[config.mk]
export PLATFORM = ihp-sg13g2
export DESIGN_NAME = reset_sequencer
export DESIGN_NICKNAME = d
export VERILOG_FILES = /design/src/rtl/reset_sequencer.sv
export SDC_FILE = /design/constraint.sdc
export NUM_CORES = 1
export LEC_CHECK = 0
export ABC_AREA = 1
export BUFFER_PORTS_ARGS = -buffer_cell sg13g2_buf_2
export CAP_MARGIN = 40
export CORE_MARGIN = 20
export CORE_UTILIZATION = 35
export CTS_CLUSTER_SIZE = 7
export DETAILED_ROUTE_END_ITERATION = 12
export PLACE_DENSITY = 0.55
export SLEW_MARGIN = 25
export SYNTH_ARGS = -nofsm -noshare
export SYNTH_HDL_FRONTEND = slang
export SYNTH_SLANG_ARGS = --single-unit
[constraint.sdc]
create_clock -name clk -period 1 [get_ports clk]
set_input_delay 0.15 -clock clk [delete_from_list [all_inputs] [get_ports clk]]
set_output_delay 0.15 -clock clk [all_outputs]
set_load 0.01 [all_outputs]
[src/rtl/reset_sequencer.sv]
// Reset sequencer: synchronizes the clock-manager lock indicator and releases
// the core reset, then the peripheral reset, once lock has been stable.
module reset_sequencer #(
  parameter int SYNC_STAGES     = 2,
  parameter int STABLE_CYCLES   = 16,
  parameter int STAGE_GAP       = 4,
  parameter int SOFT_RST_CYCLES = 8,
  parameter int CNT_W           = 8
) (
  input  logic             clk,
  input  logic             rst_n,
  input  logic             clk_locked,
  input  logic             soft_rst_req,
  output logic             core_rst_n,
  output logic             periph_rst_n,
  output logic             rst_done,
  output logic [CNT_W-1:0] lock_loss_count
);

  localparam int MAX_WIN_0 = (STABLE_CYCLES > STAGE_GAP) ? STABLE_CYCLES : STAGE_GAP;
  localparam int MAX_WIN   = (MAX_WIN_0 > SOFT_RST_CYCLES) ? MAX_WIN_0 : SOFT_RST_CYCLES;
  localparam int CTR_W     = $clog2(MAX_WIN + 1);

  localparam logic [CTR_W-1:0] STABLE_LAST = CTR_W'(STABLE_CYCLES - 1);
  localparam logic [CTR_W-1:0] GAP_LAST    = CTR_W'(STAGE_GAP - 1);
  localparam logic [CTR_W-1:0] SOFT_LAST   = CTR_W'(SOFT_RST_CYCLES - 1);

  localparam logic [1:0] HOLD    = 2'd0;
  localparam logic [1:0] CORE_UP = 2'd1;
  localparam logic [1:0] RUN     = 2'd2;
  localparam logic [1:0] SOFT    = 2'd3;

  logic [SYNC_STAGES-1:0] sync_r;
  logic                   locked_s;
  logic                   locked_prev_r;
  logic                   loss_s;
  logic [1:0]             state_r;
  logic [1:0]             state_nxt_s;
  logic [CTR_W-1:0]       ctr_r;
  logic [CTR_W-1:0]       ctr_nxt_s;

  assign locked_s = sync_r[SYNC_STAGES-1];
  assign loss_s   = locked_prev_r & ~locked_s;

  // Metastability chain for the asynchronous lock indicator.
  always_ff @(posedge clk or negedge rst_n) begin
    if (!rst_n) begin
      sync_r <= {SYNC_STAGES{1'b0}};
    end else begin
      sync_r <= {sync_r[SYNC_STAGES-2:0], clk_locked};
    end
  end

  // Next-state logic; a low lock sample overrides every other transition.
  always_comb begin
    state_nxt_s = state_r;
    ctr_nxt_s   = ctr_r;
    if (!locked_s) begin
      state_nxt_s = HOLD;
      ctr_nxt_s   = {CTR_W{1'b0}};
    end else begin
      case (state_r)
        HOLD: begin
          if (ctr_r == STABLE_LAST) begin
            state_nxt_s = CORE_UP;
            ctr_nxt_s   = {CTR_W{1'b0}};
          end else begin
            ctr_nxt_s = ctr_r + CTR_W'(1);
          end
        end
        CORE_UP: begin
          if (ctr_r == GAP_LAST) begin
            state_nxt_s = RUN;
            ctr_nxt_s   = {CTR_W{1'b0}};
          end else begin
            ctr_nxt_s = ctr_r + CTR_W'(1);
          end
        end
        RUN: begin
          if (soft_rst_req) begin
            state_nxt_s = SOFT;
            ctr_nxt_s   = {CTR_W{1'b0}};
          end else begin
            state_nxt_s = RUN;
          end
        end
        SOFT: begin
          if (ctr_r == SOFT_LAST) begin
            state_nxt_s = HOLD;
            ctr_nxt_s   = {CTR_W{1'b0}};
          end else begin
            ctr_nxt_s = ctr_r + CTR_W'(1);
          end
        end
        default: begin
          state_nxt_s = HOLD;
          ctr_nxt_s   = {CTR_W{1'b0}};
        end
      endcase
    end
  end

  // State and counter registers.
  always_ff @(posedge clk or negedge rst_n) begin
    if (!rst_n) begin
      state_r <= HOLD;
      ctr_r   <= {CTR_W{1'b0}};
    end else begin
      state_r <= state_nxt_s;
      ctr_r   <= ctr_nxt_s;
    end
  end

  // Resets are decoded from the next state so they switch on the transition edge.
  always_ff @(posedge clk or negedge rst_n) begin
    if (!rst_n) begin
      core_rst_n   <= 1'b0;
      periph_rst_n <= 1'b0;
      rst_done     <= 1'b0;
    end else begin
      core_rst_n   <= (state_nxt_s == CORE_UP) || (state_nxt_s == RUN);
      periph_rst_n <= (state_nxt_s == RUN);
      rst_done     <= (state_nxt_s == RUN);
    end
  end

  // Saturating count of falling edges of the synchronized lock.
  always_ff @(posedge clk or negedge rst_n) begin
    if (!rst_n) begin
      locked_prev_r   <= 1'b0;
      lock_loss_count <= {CNT_W{1'b0}};
    end else begin
      locked_prev_r <= locked_s;
      if (loss_s && (lock_loss_count != {CNT_W{1'b1}})) begin
        lock_loss_count <= lock_loss_count + CNT_W'(1);
      end else begin
        lock_loss_count <= lock_loss_count;
      end
    end
  end

endmodule

==> results.toml, run 1 <==
[floorplan]
die-area_um2 = 12500
nWellTaps = 0
rows = 18
core_um2 = 4870
die_w_um = 112
start_util = 0.372
die-height_um = 112
ios = 15

[synthesis]
ys_ff_latch = 20
yosys.area.top_type = "dfrbpq_1"
synthDistinctLibCells = 18
ys_warn_count = 1
synth.avg_cell_area_um2 = 15.0
syn_area_um2 = 1810
yosys.area.top_type_share = 0.542
ys_seq_area_frac = 0.542
synth.area.top_cells = "dfrbpq_1 54%, nand2_1 9.6%, inv_1 5.7%"
syn_nets = 125
syn-instance-count = 121

[routing]
finalWirelength_um = 3090
metal2_length_um = 1670
highest_layer = "Metal4"
ant_nets = 0
via_per_inst = 5.43
first_pass_iters = 4
remaining_drc_errors = 0
wire_per_inst_um = 20.1
wl_metal3_um = 1350
vias = 836
first_iter_violations = 64
wl_metal4_um = 70

[power]
ir_worst_vdd_mv = 6.09
p_leak_nw = 176
power_density_nw_per_um2 = 974

[hold_path]
min_path_type = "input pin to register"

[cts]
hold_buffers = 0
cts_tree = "done"
clk_latency_ps = 190
cts.sinks = 20
cts-root-buf = "buf_4"
htreeDepth = 2
clk_pin_slew_ps = 40
clk_path_buf_depth = 2
cts_made_buffers = 5

[global_routing]
grt_max_degree = 9
grt_overflow = 0
antenna_found_initial = 0
grt_pass1_wl_um = 4970
grt_pass1_vias = 843
grt_usage = 0.0376

[critical_path]
critPathMaxFanout = 6
crit_path_end_kind = "register"
crit_arrival_ps = 1010
cp.required_ps = 1070
crit_type = "register to register"
worst_setup_path_start_kind = "register"

[place]
placed_area_um2 = 2010
dp_hpwl_um = 2270
io_buffers = 14
pre_cts_ws_ps = -8.31
place_congestion = 0.491

[timing]
finalMaxSlewViolations = 0
rsz0062_at_grt = "yes"
max_slew_margin = 0.928
finalCritPeriodShare = 0.948
finalHoldViolations = 0
drv_fanout = 0
worst_pin_slew_ps = 180
finalSetupViolCount = 0
max_freq_ghz = 1.05
skew_ps = 5.25
layout_setup_ws_ps = 51.6
finalCriticalPeriod_ps = 948

[flow_run]
maxCapViolCount = 0

[outcome]
outcome = "finished, final reports clean"

[finish]
drive_gt1_frac = 0.273
finalNetCount = 160
utilization = 0.447
area_delta_synth_final_pct = 20.2
stdcell_area_um2 = 2170
diodes = 0
-- timing repair --
item | in CTS | in global routing
resized for setup | 1 | 16
endpoints found under the setup margin | 1 | 11
setup buffers | 0 | 4
pin swaps | 1 | 7
-- cells by family after synthesis --
logic type / share of synthesized area
and+or+nand+nor: 0.292
AOI/OAI and AO/OA: 0.0652
buffers and inverters: 0.0612
xor gates and xnor gates: 0.0401
DFF: 0.542
-- layer usage --
layer   up-vias  GRT usage
Metal1      462          -
Metal2      358     0.0958
Metal3       16     0.0585
Metal4        0    0.00118
Metal5        -          0
-- stage by stage --
| step | TNS (ps) | hold WS, ps | instances | power (mW) |
|---|---|---|---|---|
| CTS | 0 | 38.7 | 150 | 2.10 |
| global placement | 0 | 189 | 145 | 1.72 |
| floorplan | 0 | 182 | 121 | 1.56 |
| global route | -208 | 31.6 | 154 | 2.21 |
| finish | 0 | 47.0 | 154 | 2.12 |
| detailed placement | -8.31 | 184 | 145 | 1.73 |
-- final cells by class --
cell class / instances / area [um^2]
multi-input cells: 81 / 746
fillers: 310 / 2690
inverters: 19 / 112
clock buffers: 5 / 72.6
flip-flops and latches: 20 / 989
repair buffers: 29 / 254
-- worst paths after layout --
| kind | end | cells past startpoint | slack [ps] | start |
|---|---|---|---|---|
| max | lock_loss_count[0] | 7 | 50 | lock_loss_count[2] |
| min | sync_r[0] | 1 | 50 | clk_locked |
| max reg2reg | lock_loss_count[0] | 7 | 50 | lock_loss_count[2] |
| min reg2reg | sync_r[1] | 0 | 190 | sync_r[0] |
| max in group asynchronous | ctr_r[0] | 2 | 550 | rst_n |
| min in group asynchronous | lock_loss_count[7] | 1 | 200 | rst_n |
-- Yosys cell counts --
cell / count
nand2_1: 24
dfrbpq_1: 20
inv_1: 19
nor2_1: 12
nand3_1: 10
a21oi_1: 8
o21ai_1: 5
nor3_1: 4
nand2_2: 3
nor2b_2: 3
xnor2_1: 3
nand2b_1: 2
nor2b_1: 2
xor2_1: 2
and2_1: 1
buf_1: 1
nand3b_1: 1
nor2_2: 1
-- layout by cell type (no fill, tap or decap), drive strengths merged --
cell type / n
a21oi: 8
o21ai: 5
inv: 19
nand2b: 2
nand2: 27
xnor2: 3
and2: 1
xor2: 2
nor2: 13
buf: 34
dfrbpq: 20
nand3b: 1
nand3: 10
nor3: 4
nor2b: 5
-- worst max-delay path, stage by stage, from the launching register on --
cell,delay (ps)
dfrbpq_1,180
nand3_1,120
nor2b_2,100
nand2_2,70
nor2b_2,90
nand2_2,90
nand2_2,80
xnor2_1,100
-- report_power, final --
group          internal (mW)  switching [mW]  total [mW]
registers               1.28          0.0633        1.34
logic                  0.204           0.207       0.411
clock network          0.184           0.181       0.365
total                   1.67           0.451        2.12
-- state kept, by name, indices dropped and copies added, names as in the netlist --
signal,count
locked_prev_r,1
core_rst_n,1
state_r,2
lock_loss_count,8
ctr_r,5
rst_done,1
sync_r,2
No activity file was read; power rests on OpenSTA's default activity.
==> inputs of run 2 (changes only) <==
--- a/config.mk
+++ b/config.mk
@@ -13,6 +13,7 @@
 export CTS_CLUSTER_SIZE = 7
 export DETAILED_ROUTE_END_ITERATION = 12
 export PLACE_DENSITY = 0.55
+export REMOVE_ABC_BUFFERS = 1
 export SLEW_MARGIN = 25
 export SYNTH_ARGS = -nofsm -noshare
 export SYNTH_HDL_FRONTEND = slang
==> constraint.sdc (replaced) <==
create_clock -name clk -period 1 [get_ports clk]
set_input_delay 0.2 -clock clk [delete_from_list [all_inputs] [get_ports clk]]
set_output_delay 0.2 -clock clk [all_outputs]
set_load 0.01 [all_outputs]
==> results.toml, run 2 (same netlist as run 1, synthesis figures left out) <==
[outcome]
outcome = "finished, final reports clean"

[global_routing]
grt_overflow = 0
antenna_found_initial = 0
grt_pass1_vias = 851
grt_max_degree = 9
grt_pass1_wl_um = 4740
grt_usage = 0.0352

[cts]
cts-root-buf = "buf_4"
cts_tree = "done"
cts.sinks = 20
hold_buffers = 0
cts_made_buffers = 5
clk_pin_slew_ps = 40
htreeDepth = 2
clk_path_buf_depth = 2
clk_latency_ps = 190

[critical_path]
crit_end = "lock_loss_count[0]"
critPathMaxFanout = 6
crit_slowest_cell = "dfrbpq_1"
crit_path_frequent_cell = "nand2_2"
path_cells = "nand3_1, nor2b_2, nand2_2, nor2b_2, nand2_2, nand2_2, xnor2_1"
r2r_slack_ps = 80
cp.required_ps = 1060
crit_type = "register to register"
r2r-end = "lock_loss_count[0]"
crit_arrival_ps = 980
r2r_start = "lock_loss_count[2]"
critical_path_depth = 7
crit_path_end_kind = "register"
worst_setup_path_start_kind = "register"
r2r_cells = 7
critPathTopFamily = "simple AND/OR/NAND/NOR gates"
critPathBufInv = 0
cp_slowest_stage_delay_ps = 180
critPathLaunch = "lock_loss_count[2]"

[power]
ir_worst_vdd_mv = 8.12
report.power.total_mw = 2.09
power_density_nw_per_um2 = 964
power_frac_seq = 0.636
p_sw_frac = 0.210
power_frac_clock = 0.169
p_switching_mw = 0.439
internal_power_mw = 1.65
share_comb_of_total_power = 0.195
p_leak_nw = 175

[finish]
area_delta_synth_final_pct = 19.6
finalNetCount = 160
reg.largest.list = "lock_loss_count (8), ctr_r (5)"
final_cell_mix = "19 x nand2_1, 18 x dfrbpq_1, 17 x inv_1, 17 x buf_2, 12 x buf_1"
regMostFlops = "lock_loss_count"
largest_reg_flops = 8
layout_commonest_cell = "nand2_1"
utilization = 0.444
diodes = 0
drive_gt1_frac = 0.279

[routing]
ant_nets = 0
remaining_drc_errors = 0
vias = 825
via_per_inst = 5.36
finalWirelength_um = 2970
wire_per_inst_um = 19.3
first_pass_iters = 4
first_iter_violations = 40

[timing]
setup_tns_ps = 0
finalCritPeriodShare = 0.921
finalMaxSlewViolations = 0
worst_pin_slew_ps = 178
rsz0062_at_grt = "yes"
finalCriticalPeriod_ps = 921
drv_fanout = 0
skew_ps = 4.50
finalHoldViolations = 0
finalSetupViolCount = 0
max_freq_ghz = 1.09
hold_ws_ps = 103
max_slew_margin = 0.929

[floorplan]
start_util = 0.372
ios = 15
die-height_um = 112
die-area_um2 = 12500
rows = 18
core_um2 = 4870
nWellTaps = 0
die_w_um = 112

[place]
dp_hpwl_um = 2220
io_buffers = 14
place_congestion = 0.476

[hold_path]
min_path_type = "input pin to register"

[flow_run]
maxCapViolCount = 0
==> run 2: cell count changes in the layout (fill, tap and decap cells not counted), moves of 2 or more <==
cell	previous run	this run
dfrbpq_2	5	2
nor2_2	2	4
nand2_1	21	19
buf_2	15	17
nand2_2	6	8
nor2_1	11	9
dfrbpq_1	15	18
==> run 2: area by class of cell <==
class / count / area [um^2]
fill: 317 / 2700
sequential: 20 / 983
multi-input combinational: 81 / 758
timing repair buffer: 29 / 241
inverter: 19 / 107
clock buffer: 5 / 72.6
==> run 2: worst min path at each step <==
stage                     startpoint  slack (ps)   endpoint  cells past startpoint
after floorplan            sync_r[0]         180  sync_r[1]                      0
after global placement     sync_r[0]         190  sync_r[1]                      0
after detailed placement   sync_r[0]         190  sync_r[1]                      0
after CTS                 clk_locked         100  sync_r[0]                      1
after global routing      clk_locked          90  sync_r[0]                      1
final                     clk_locked         100  sync_r[0]                      1
==> run 2: timing repair <==
| action | 4_1_cts | 5_1_grt |
|---|---|---|
| pin swaps | 0 | 4 |
| resized for setup | 1 | 14 |
| setup buffers | 0 | 4 |
| gates cloned | 0 | 0 |
| setup endpoints to repair | 2 | 12 |
==> run 2: stage by stage <==
step                      instances  setup slack [ps]  instance area [um^2]
final                           154              79.2                  2160
after CTS                       150              1.11                  2090
after detailed placement        145              1.20                  2010
after global routing            154             -17.6                  2160
after global placement          145              2.89                  2010
after floorplan                 120              35.2                  1800
==> run 2: power by group through the flow <==
stage                     registers [mW]  clock network, mW  logic [mW]
after floorplan                     1.38                  0       0.185
after global placement              1.33                  0       0.388
after detailed placement            1.33                  0       0.397
after CTS                           1.32              0.365       0.403
after global routing                1.34              0.392       0.455
final                               1.33              0.353       0.407
==> run 2: worst register-to-register path: stages (launching register included) <==
cell	delay [ps]
dfrbpq_1	180
nand3_1	120
nor2b_2	90
nand2_2	60
nor2b_2	80
nand2_2	90
nand2_2	80
xnor2_1	100
==> run 2: routing by layer <==
layer   track usage  up-vias  wire length [um]
Metal3       0.0562        8              1250
Metal1            -      460                 -
Metal4            0        0                21
Metal2       0.0891      357              1700
Metal5            0        -                 0
